### src/rtl/if_prefetch_stage_pkg.sv
// if_prefetch_stage_pkg: shared fetch FSM states and instruction stride
package if_prefetch_stage_pkg;
  typedef enum logic {RUN, FLUSH} state_e;
  localparam int unsigned INSTR_INC = 4;
endpackage

### src/rtl/if_fifo.sv
// if_fifo: prefetch buffer of {pc, instruction} entries with synchronous flush
module if_fifo #(
  parameter int W     = 64,
  parameter int DEPTH = 4
) (
  input  logic                         clk_i,
  input  logic                         rst_ni,
  input  logic                         push_i,
  input  logic [W-1:0]                 data_i,
  input  logic                         pop_i,
  input  logic                         flush_i,
  output logic [W-1:0]                 data_o,
  output logic [$clog2(DEPTH+1)-1:0]   count_o
);
  localparam int AW = $clog2(DEPTH);
  localparam int CW = $clog2(DEPTH+1);
  logic [W-1:0]  mem_q [DEPTH];
  logic [AW-1:0] wr_q, rd_q;
  logic [CW-1:0] cnt_q;
  always_ff @(posedge clk_i or negedge rst_ni) begin
    if (!rst_ni) begin
      wr_q  <= '0;
      rd_q  <= '0;
      cnt_q <= '0;
    end else if (flush_i) begin
      wr_q  <= '0;
      rd_q  <= '0;
      cnt_q <= '0;
    end else begin
      if (push_i) wr_q <= wr_q + AW'(1);
      if (pop_i) rd_q <= rd_q + AW'(1);
      cnt_q <= cnt_q + CW'(push_i) - CW'(pop_i);
    end
  end
  always_ff @(posedge clk_i) begin
    if (push_i) mem_q[wr_q] <= data_i;
  end
  assign data_o  = mem_q[rd_q];
  assign count_o = cnt_q;
endmodule

### src/rtl/if_prefetch_stage.sv
// if_prefetch_stage: in-order instruction prefetcher with branch redirect and flush
module if_prefetch_stage
  import if_prefetch_stage_pkg::*;
#(
  parameter int               ADDR_W   = 32,
  parameter int               DATA_W   = 32,
  parameter int               DEPTH    = 4,
  parameter int               MAX_OUT  = 2,
  parameter logic [ADDR_W-1:0] RESET_PC = '0
) (
  input  logic              clk,
  input  logic              rst,
  input  logic              freeze,
  input  logic              Branch_Taken,
  input  logic [ADDR_W-1:0] Branch_Address,
  output logic              imem_req,
  output logic [ADDR_W-1:0] imem_addr,
  input  logic              imem_gnt,
  input  logic              imem_rvalid,
  input  logic [DATA_W-1:0] imem_rdata,
  output logic              Instr_Valid,
  output logic [DATA_W-1:0] Instruction,
  output logic [ADDR_W-1:0] PC
);
  localparam int CW = $clog2(DEPTH+1);
  localparam int W  = ADDR_W + DATA_W;
  localparam logic [CW:0]   DEPTH_C = (CW+1)'(DEPTH);
  localparam logic [CW-1:0] MAXO_C  = CW'(MAX_OUT);
  localparam logic [ADDR_W-1:0] INC = ADDR_W'(INSTR_INC);
  state_e            state_q, state_d;
  logic [ADDR_W-1:0] pc_q, pc_d, rsp_addr;
  logic [CW-1:0]     out_q, out_d, drop_q, drop_d, count;
  logic [W-1:0]      head;
  logic              fire, push, pop;
  assign fire = imem_req & imem_gnt;
  assign pop  = Instr_Valid & ~freeze & ~Branch_Taken;
  assign push = imem_rvalid & (drop_q == '0) & ~Branch_Taken;
  // with nothing to drop, in-flight requests are the contiguous words just below pc_q
  assign rsp_addr    = pc_q - ADDR_W'(out_q) * INC;
  assign imem_req    = rst & (state_q == RUN) & (({1'b0, count} + {1'b0, out_q}) < DEPTH_C) & (out_q < MAXO_C);
  assign imem_addr   = pc_q;
  assign Instr_Valid = count != '0;
  assign Instruction = Instr_Valid ? head[DATA_W-1:0] : '0;
  assign PC          = Instr_Valid ? head[W-1:DATA_W] : '0;
  always_comb begin
    out_d   = out_q + CW'(fire) - CW'(imem_rvalid);
    drop_d  = Branch_Taken ? out_d : drop_q - CW'(imem_rvalid && drop_q != '0);
    pc_d    = Branch_Taken ? (Branch_Address & ~ADDR_W'(3)) : fire ? pc_q + INC : pc_q;
    state_d = (drop_d == '0) ? RUN : Branch_Taken ? FLUSH : state_q;
  end
  always_ff @(posedge clk or negedge rst) begin
    if (!rst) begin
      state_q <= RUN;
      pc_q    <= RESET_PC;
      out_q   <= '0;
      drop_q  <= '0;
    end else begin
      state_q <= state_d;
      pc_q    <= pc_d;
      out_q   <= out_d;
      drop_q  <= drop_d;
    end
  end
  if_fifo #(.W(W), .DEPTH(DEPTH)) u_fifo (
    .clk_i  (clk),
    .rst_ni (rst),
    .push_i (push),
    .data_i ({rsp_addr + INC, imem_rdata}),
    .pop_i  (pop),
    .flush_i(Branch_Taken),
    .data_o (head),
    .count_o(count)
  );
endmodule

### config.mk
export PLATFORM = asap7
export DESIGN_NAME = if_prefetch_stage
export DESIGN_NICKNAME = d
export VERILOG_FILES = /design/src/rtl/if_prefetch_stage_pkg.sv /design/src/rtl/if_fifo.sv /design/src/rtl/if_prefetch_stage.sv
export SDC_FILE = /design/constraint.sdc
export NUM_CORES = 1
export LEC_CHECK = 0
export BUFFER_PORTS_ARGS = -buffer_cell BUFx2_ASAP7_75t_R
export CORE_MARGIN = 0.5
export CORE_UTILIZATION = 50
export CORNER = TC
export CTS_CLUSTER_DIAMETER = 15
export DETAILED_ROUTE_END_ITERATION = 12
export PLACE_DENSITY_LB_ADDON = 0.05
export SLEW_MARGIN = 20
export SYNTH_ARGS = -nofsm -noshare
export SYNTH_HDL_FRONTEND = slang
export SYNTH_HIERARCHICAL = 1
export SYNTH_MINIMUM_KEEP_SIZE = 0
export SYNTH_SLANG_ARGS = --single-unit
### constraint.sdc
# times in ps, capacitances in fF
create_clock -name clk -period 600 [get_ports clk]
set_input_delay 60 -clock clk [delete_from_list [all_inputs] [get_ports clk]]
set_output_delay 60 -clock clk [all_outputs]
set_load 1 [all_outputs]
-- After elaboration in Yosys (flattened, before gate mapping)
Memories as Yosys holds them, arrays and structs flattened.
Index checks and enable logic that the tools add are counted.
- add/sub/neg operators: 11
- order comparisons: 2
- mux-type cells: 14
- bitwise logic cells: 11
- reduce and logical (&&, ||, !) cells: 9
- operator list (kind ; number):
    32-bit two-way mux ; 4
    32-bit by 3-bit adder with 32-bit output (second input constant) ; 2
    32-bit by 5-bit subtractor with 32-bit output ; 1
    3-bit by 1-bit subtractor with 3-bit output ; 3
    1-bit AND ; 8
    2-bit two-way mux ; 4
    2-bit nonzero test ; 4
    3-bit by 1-bit adder with 3-bit output ; 2
    3-bit logical NOT ; 2
    3-bit two-way mux ; 2
    3-bit nonzero test ; 2
    2-bit by 1-bit adder with 2-bit output (second input constant) ; 2
    3-bit by 3-bit adder with 4-bit output ; 1
    4-bit by 3-bit less-than comparator with 1-bit output (second input constant) ; 1
    1-bit two-way mux ; 4
    3-bit by 2-bit less-than comparator with 1-bit output (second input constant) ; 1
    1-bit NOT ; 3
    1-bit logical AND ; 1
- register bits: 46
- memory bits (writable): 256
- input port bits: 70
- output and inout bits: 98
- word-level logic and storage cells: 55
- memories kept: 1
- memory list (memory ; words ; bits a word ; read ports ; clocked after memory_dff ; write ports ; RTL line ; source):
    u_fifo.mem_q ; 4 ; 64 ; 1 ; 0 ; 1 ; if_fifo.sv:17 ; logic [W-1:0] mem_q [DEPTH];

-- Longest topological paths before layout
Gate-level depths: netlist of run 1.
- depth in word-level cells: 10
- gate-level depth with buffers: 12

-- Hierarchy
Netlist of run 1, hierarchy kept.
- modules (own cells, without submodules) (module ; times used ; cells each ; area each (um^2) ; sequential area each (um^2)):
    if_fifo ; 1 ; 1520 ; 183.358 ; 77.303
    if_prefetch_stage ; 1 ; 577 ; 67.330 ; 14.026

-- Least setup slack after synthesis of run 1
No wires, ideal clock.
- kind: register to register
- start point: register pc_q[3], in the netlist imem_addr[3]
- end point: memory u_fifo.mem_q[1][63]
- data arrival time: 464.8 ps
- data required time: 580.3 ps
- path slack: 115.6 ps
- stages on the path, launching flop included: 12
- period minus slack after synthesis: 484.4 ps
- cells stage by stage: DFFASRHQNx1 > INVx1 > NAND2x1 > FAx1 > AO32x1 > AO22x1 > OA211x2 > AO22x1 > AO21x1 > XNOR2x2 > AND4x1 > AO21x1
- word-level cells in the longest chain between the ends: 2
- RTL lines (element ; RTL line ; source):
    start: declaration ; if_prefetch_stage.sv:31 ; logic [ADDR_W-1:0] pc_q, pc_d, rsp_addr;
    start signal: assignment ; if_prefetch_stage.sv:59 ; pc_q <= pc_d;
    32-bit by 5-bit subtractor with 32-bit output ; if_prefetch_stage.sv:39 ; assign rsp_addr = pc_q - ADDR_W'(out_q) * INC;
    32-bit by 3-bit adder with 32-bit output ; if_prefetch_stage.sv:68 ; .data_i ({rsp_addr + INC, imem_rdata}),
    end: declaration ; if_fifo.sv:17 ;
Every way passes these cells.

-- Worst setup path after layout of run 1
- start point: register u_fifo.rd_q[0]
- end point: output Instruction[28]
- word-level cells in the longest chain between the ends: 2
- RTL lines (element ; RTL line ; source):
    start: declaration ; if_fifo.sv:18 ; logic [AW-1:0] wr_q, rd_q;
    start signal: assignment ; if_fifo.sv:31 ; if (pop_i) rd_q <= rd_q + AW'(1);
    memory read 4 x 64 bit ; -- ;
    via head[28] ; if_prefetch_stage.sv:33 ; logic [W-1:0] head;
    32-bit two-way mux ; if_prefetch_stage.sv:43 ; assign Instruction = Instr_Valid ? head[DATA_W-1:0] : '0;
    end: declaration ; if_prefetch_stage.sv:22 ; output logic [DATA_W-1:0] Instruction,
The timed path passes the listed nets, and every way through them passes these cells.

==> impl_metrics.yaml, run 1 <==
clock_tree:
  cts_tree: "built"
  cts.sinks: 300
  clk_pin_slew_ps: 18
  insertion_delay_ps: 88
  clockBufferDepth: 3
  cts_root_buffer: "BUFx8"
  cts_made_buffers: 19
  cts_setup_buffers: 0
  cts-htree-levels: 1
power_and_ir_drop:
  seqPwrFrac_pct: 40.2
  p_clk_share_pct: 24.2
  leakage_nw: 253
  comb_power_share_pct: 35.6
  switchingPower_uw: 633
  ir_worst_vdd_v: 0.00263
  p_int_mw: 1.36
  switching_share_pct: 31.7
  powerDensity_mw_per_mm2: 7510
worst_setup_path:
  endpoint_kind: "output pin"
  reg2reg_from: "imem_addr[3]$_DFFE_PN0P_"
  critPathRequiredTime_ps: 540
  cp.arrival_ps: 470
  critPathKind: "reg2out"
  startpoint_type: "flop"
  cp_max_fo: 80
  ff2ff_path_depth: 12
  r2r_slack_ps: 89
  reg2reg_to: "u_fifo/mem_q[1][63]$_DFFE_PP_"
cells_and_area:
  n_antenna_cell: 0
  drive_gt1_share_pct: 36.2
  final_cell_mix: "314 x INVx1, 256 x DFFHQNx1, 240 x AO21x1"
  finalNetCount: 2267
  final_common_cell: "INVx1"
  area_growth_pct: 6.16
detailed_routing:
  routed_wl_mm: 5.47
  vias_per_cell: 7.58
  top_layer_used: "M5"
  drc: 0
  vias: 18000
  wl_m3_mm: 2.73
  firstDrtPassIters: 4
  detail-route-antenna-nets: 0
  wirelength_m2_mm: 2.26
  drt_iter0_drc: 477
  m4_length_um: 386
  wl_per_cell_um: 2.31
hold_path:
  whs_path_depth: 3
  hold_path_startpoint: "Branch_Address[16]"
  min_path_type: "in2reg"
  worstHoldEndpoint: "imem_addr[16]$_DFFE_PN0P_"
sta:
  fin_crit_sh_pct: 88.4
  fin_crit_ps: 530
  fin_skew_ps: 8.25
  worst-slew-pin-transition_ps: 229
  grt_setup_unrepaired: "false"
  setup_viol: 0
  slew_headroom_pct: 28.4
  hold_violations: 0
  whs_ps: 5.72
  final_max_slew_viol_count: 0
  tns_ps: 0
  fmax_ghz: 1.89
global_routing:
  grt-ovfl-total: 0
  grt_max_degree: 104
  grt_pass1_wl_mm: 8.47
  grt_pass1_vias: 16600
  track_usage_pct: 11.7
synthesis:
  mappedNetlistArea_um2: 251
  yosysTopAreaCellShare_pct: 29.8
  ys_seq_elements: 300
  yosysSeqAreaShare_pct: 36.4
  ys_types: 41
  synth_top_cell_by_area: "DFFHQNx1"
  yosysWarnings: 33
  synth.avg_cell_area_um2: 0.120
  synth_area_leaders: "DFFHQNx1 30%, AO21x1 8.4%, DFFASRHQNx1 6.7%"
  syn_inst: 2097
floorplan:
  rows: 82
  die_area_um2: 547
  fp.dieW_um: 23.4
  fp.dieH_um: 23.4
  start_util_pct: 50.8
  ios: 168
  core_um2: 494
job:
  cap_violations: 0
place:
  place_hpwl_mm: 3.24
  place_congestion: 0.533
  io_buffers: 163
status:
  status: "completed"
-- kinds of logic (layout without fill, tap and decap cells) --
group | count (synthesis) | after routing | synth area share (%)
AO/OA/AOI/OAI | 574 | 574 | 22.9
other | 3 | 54 | 0.0523
buffers and inverters | 497 | 554 | 11.7
XOR/XNOR | 81 | 81 | 5.19
AND/OR/NAND/NOR | 639 | 639 | 23.5
adder cells (fa/ha/maj) | 3 | 3 | 0.244
flip-flops | 300 | 300 | 36.4
-- layer usage --
metal | vias up | GRT usage [%]
M1 | 7062 | -
M2 | 9878 | 28.1
M3 | 902 | 25.0
M4 | 120 | 1.73
M5 | 0 | 1.64
M6 | 0 | 0
M7 | - | 0
-- flip-flops by register name (all words and copies together) (netlist names) --
| signal | cells |
|---|---|
| u_fifo/mem_q | 256 |
| state_q | 1 |
| u_fifo/rd_q | 2 |
| drop_q | 3 |
| u_fifo/count_o | 3 |
| imem_addr | 30 |
| u_fifo/wr_q | 2 |
| out_q | 3 |
-- how the worst max path moves through the flow --
stage	start	end	slack, ps	cells past startpoint
2_1_floorplan	imem_addr[3]$_DFFE_PN0P_	u_fifo/mem_q[1][63]$_DFFE_PP_	116	11
3_5_place_dp	imem_addr[3]$_DFFE_PN0P_	u_fifo/mem_q[1][63]$_DFFE_PP_	88	12
6_report	u_fifo/rd_q[0]$_DFFE_PN0P_	Instruction[28]	70	5
5_1_grt	u_fifo/rd_q[0]$_DFFE_PN0P_	Instruction[28]	56	6
4_1_cts	imem_addr[3]$_DFFE_PN0P_	u_fifo/mem_q[3][63]$_DFFE_PP_	86	12
3_3_place_gp	imem_addr[3]$_DFFE_PN0P_	u_fifo/mem_q[1][63]$_DFFE_PP_	94	12
-- stage by stage --
step	total power [mW]	setup slack, ps	cells	util, %	cell area (um^2)
after detailed placement	1.53	88.4	2326	52.1	257
after CTS	2.01	86.1	2369	53.9	266
after global placement	1.53	93.6	2326	52.1	257
after floorplan	1.41	116	2148	-	253
final	2.00	69.6	2369	53.9	266
after global routing	2.06	56.3	2369	53.9	266
-- cell type report --
cell class                 count  area [um^2]
fill                        2684          228
multi-input combinational   1297          130
sequential                   300         91.3
timing repair buffer         205         16.0
inverter                     317         13.9
clock buffer                  29         7.42
tap                          164         4.78
tie                           54         2.36
clock inverter                 3        0.437
-- timing repair --
item	CTS	global route
endpoints found under the hold margin	11	0
gates resized for setup	0	0
hold buffers	11	0
-- power by group through the flow --
stage | registers, mW | clock network [mW] | logic [mW]
floorplan | 0.801 | 0 | 0.613
detailed placement | 0.823 | 0 | 0.709
CTS | 0.804 | 0.489 | 0.713
global route | 0.807 | 0.505 | 0.748
finish | 0.803 | 0.484 | 0.711
global placement | 0.823 | 0 | 0.704
-- worst max-delay path: stages (launching register included) --
cell	delay [ps]
DFFASRHQNx1	127
BUFx10	70
OA211x2	64
AO21x1	26
AND2x2	22
BUFx2	21
-- synth_stat cells --
cell type,count
OA222x2,1
AND5x1,1
OR3x1,90
DFFHQNx1,256
XNOR2x1,2
OR4x2,1
AO32x1,4
OAI21x1,12
XOR2x2,14
AOI211x1,1
INVx2,2
NOR2x1,87
OR4x1,77
AND4x1,79
NAND3x1,1
AO31x2,4
AND2x2,163
TIELOx1,1
OA211x2,69
BUFx2,122
NAND2x2,1
OAI22x1,2
OR2x2,11
NOR3x1,3
OR5x1,10
XNOR2x2,65
BUFx3,29
DFFASRHQNx1,44
BUFx4f,8
AO21x1,240
INVx1,315
NAND2x1,88
AO211x2,1
OA21x2,150
TIEHIx1,2
AOI21x1,9
AO21x2,79
BUFx6f,21
AO22x1,2
FAx1,3
AND3x1,27
(Power assumes the default switching activity.)
==> run 2: changes to the inputs <==
--- a/config.mk
+++ b/config.mk
@@ -11,6 +11,7 @@
 export CORNER = TC
 export CTS_CLUSTER_DIAMETER = 15
 export DETAILED_ROUTE_END_ITERATION = 12
+export MAX_ROUTING_LAYER = M5
 export PLACE_DENSITY_LB_ADDON = 0.05
 export SLEW_MARGIN = 20
 export SYNTH_ARGS = -nofsm -noshare
==> impl_metrics.yaml, run 2 (synthesis results as in run 1) <==
status:
  status: "completed"
worst_setup_path:
  critPathRequiredTime_ps: 682
  endpoint_kind: "flop"
  cp.arrival_ps: 590
  critPathKind: "reg2reg"
  cp_max_fo: 7
  startpoint_type: "flop"
sta:
  worst-slew-pin-transition_ps: 288
  fin_skew_ps: 10.3
  hold_violations: 0
  fin_crit_ps: 507
  setup_viol: 0
  grt_setup_unrepaired: "false"
  tns_ps: 0
  fin_crit_sh_pct: 84.6
  whs_ps: 3.85
  final_max_slew_viol_count: 0
  slew_headroom_pct: 10.1
  fmax_ghz: 1.97
cells_and_area:
  final_common_cell: "INVx1"
  largest_register: "u_fifo/mem_q"
  final_util_pct: 54.0
  area_growth_pct: 6.27
  final_area_um2: 266
  drive_gt1_share_pct: 36.3
  finalNetCount: 2268
  n_fill_cell: 2762
  n_antenna_cell: 0
  largest_register_ff_count: 256
  final_cell_mix: "314 x INVx1, 256 x DFFHQNx1, 240 x AO21x1"
clock_tree:
  cts-htree-levels: 1
  insertion_delay_ps: 91
  cts.sinks: 300
  clk_pin_slew_ps: 19
  cts_tree: "built"
  clockBufferDepth: 3
  cts_made_buffers: 18
  cts_root_buffer: "BUFx8"
floorplan:
  fp.dieH_um: 23.4
  fp.dieW_um: 23.4
  start_util_pct: 50.8
  ios: 168
  die_area_um2: 547
  rows: 82
  core_um2: 494
global_routing:
  track_usage_pct: 15.1
  grt_pass1_wl_mm: 8.41
  grt_pass1_vias: 16400
  grt-ovfl-total: 0
  grt_max_degree: 139
power_and_ir_drop:
  seqPwrFrac_pct: 40.7
  switching_share_pct: 32.1
  switchingPower_uw: 631
  ir_worst_vdd_v: 0.00292
  p_clk_share_pct: 23.0
  leakage_nw: 253
  comb_power_share_pct: 36.3
  powerDensity_mw_per_mm2: 7380
  p_int_mw: 1.33
  p_total_mw: 1.97
detailed_routing:
  detail-route-antenna-nets: 0
  wirelength_m2_mm: 2.27
  drt_iter0_drc: 481
  routed_wl_mm: 5.40
  firstDrtPassIters: 4
  vias: 17800
  wl_m3_mm: 2.70
  wl_per_cell_um: 2.28
  m4_length_um: 350
  vias_per_cell: 7.50
  drc: 0
place:
  dpl-instance-area_um2: 257
  io_buffers: 163
  place_hpwl_mm: 3.23
  place_congestion: 0.571
hold_path:
  min_path_type: "in2reg"
job:
  cap_violations: 0
run 2: through the flow:
| stage | cells | setup slack [ps] |
|---|---|---|
| 3_5_place_dp | 2325 | 89.4 |
| 3_3_place_gp | 2325 | 93.9 |
| 2_1_floorplan | 2148 | 116 |
| 6_report | 2371 | 92.6 |
| 5_1_grt | 2371 | 74.2 |
| 4_1_cts | 2368 | 88.4 |
run 2: layout make-up:
| class | count | area, um^2 | share of cell area [%] |
|---|---|---|---|
| Clock buffer | 26 | 6.49 | 2.44 |
| Tap cell | 164 | 4.78 | 1.80 |
| Timing Repair Buffer | 207 | 16.3 | 6.12 |
| Tie cell | 54 | 2.36 | 0.887 |
| Sequential cell | 300 | 91.3 | 34.3 |
| Multi-Input combinational cell | 1297 | 130 | 48.8 |
| Inverter | 317 | 13.9 | 5.22 |
| Clock inverter | 6 | 1.33 | 0.498 |
run 2: metal layers:
layer / track usage [%] / part of all wire [%]
M6: - / 0
M2: 28.3 / 42
M7: - / 0
M4: 1.68 / 6.5
M3: 24.8 / 50
M5: 1.29 / 1.6
run 2: worst max-delay path, cell delays in order (launching register included):
cell and delay [ps]:
DFFASRHQNx1 82, INVx1 29, NAND2x1 16, FAx1 60, BUFx3 29, AO32x1 41
AO22x1 50, OA211x2 39, AO22x1 33, AO21x1 26, XNOR2x2 32, OR4x1 39
OA21x2 19
run 2: path summary, 6_finish.rpt:
| check | from | end | slack [ps] | depth (start not counted) |
|---|---|---|---|---|
| max | imem_addr[3]$_DFFE_PN0P_ | u_fifo/mem_q[3][63]$_DFFE_PP_ | 93 | 12 |
| min | Branch_Address[5] | imem_addr[5]$_DFFE_PN0P_ | 4 | 3 |
| max reg2reg | imem_addr[3]$_DFFE_PN0P_ | u_fifo/mem_q[3][63]$_DFFE_PP_ | 93 | 12 |
| min reg2reg | u_fifo/mem_q[0][28]$_DFFE_PP_ | u_fifo/mem_q[0][28]$_DFFE_PP_ | 65 | 2 |
| max in group asynchronous | rst | imem_addr[31]$_DFFE_PN0P_ | 548 | 2 |
| min in group asynchronous | rst | state_q$_DFFE_PN0P_ | 5 | 2 |
run 2: power by group through the flow:
stage | logic, mW | clock network [mW] | registers [mW]
after floorplan | 0.613 | 0 | 0.801
after global placement | 0.706 | 0 | 0.820
after detailed placement | 0.709 | 0 | 0.821
after CTS | 0.713 | 0.457 | 0.801
after global routing | 0.750 | 0.475 | 0.804
final | 0.713 | 0.453 | 0.800
run 2: repair_timing:
item | 4_1_cts | 5_1_grt
hold buffers | 11 | 2
gates resized for setup | 0 | 0
setup buffers | 0 | 0
endpoints found under the hold margin | 11 | 2
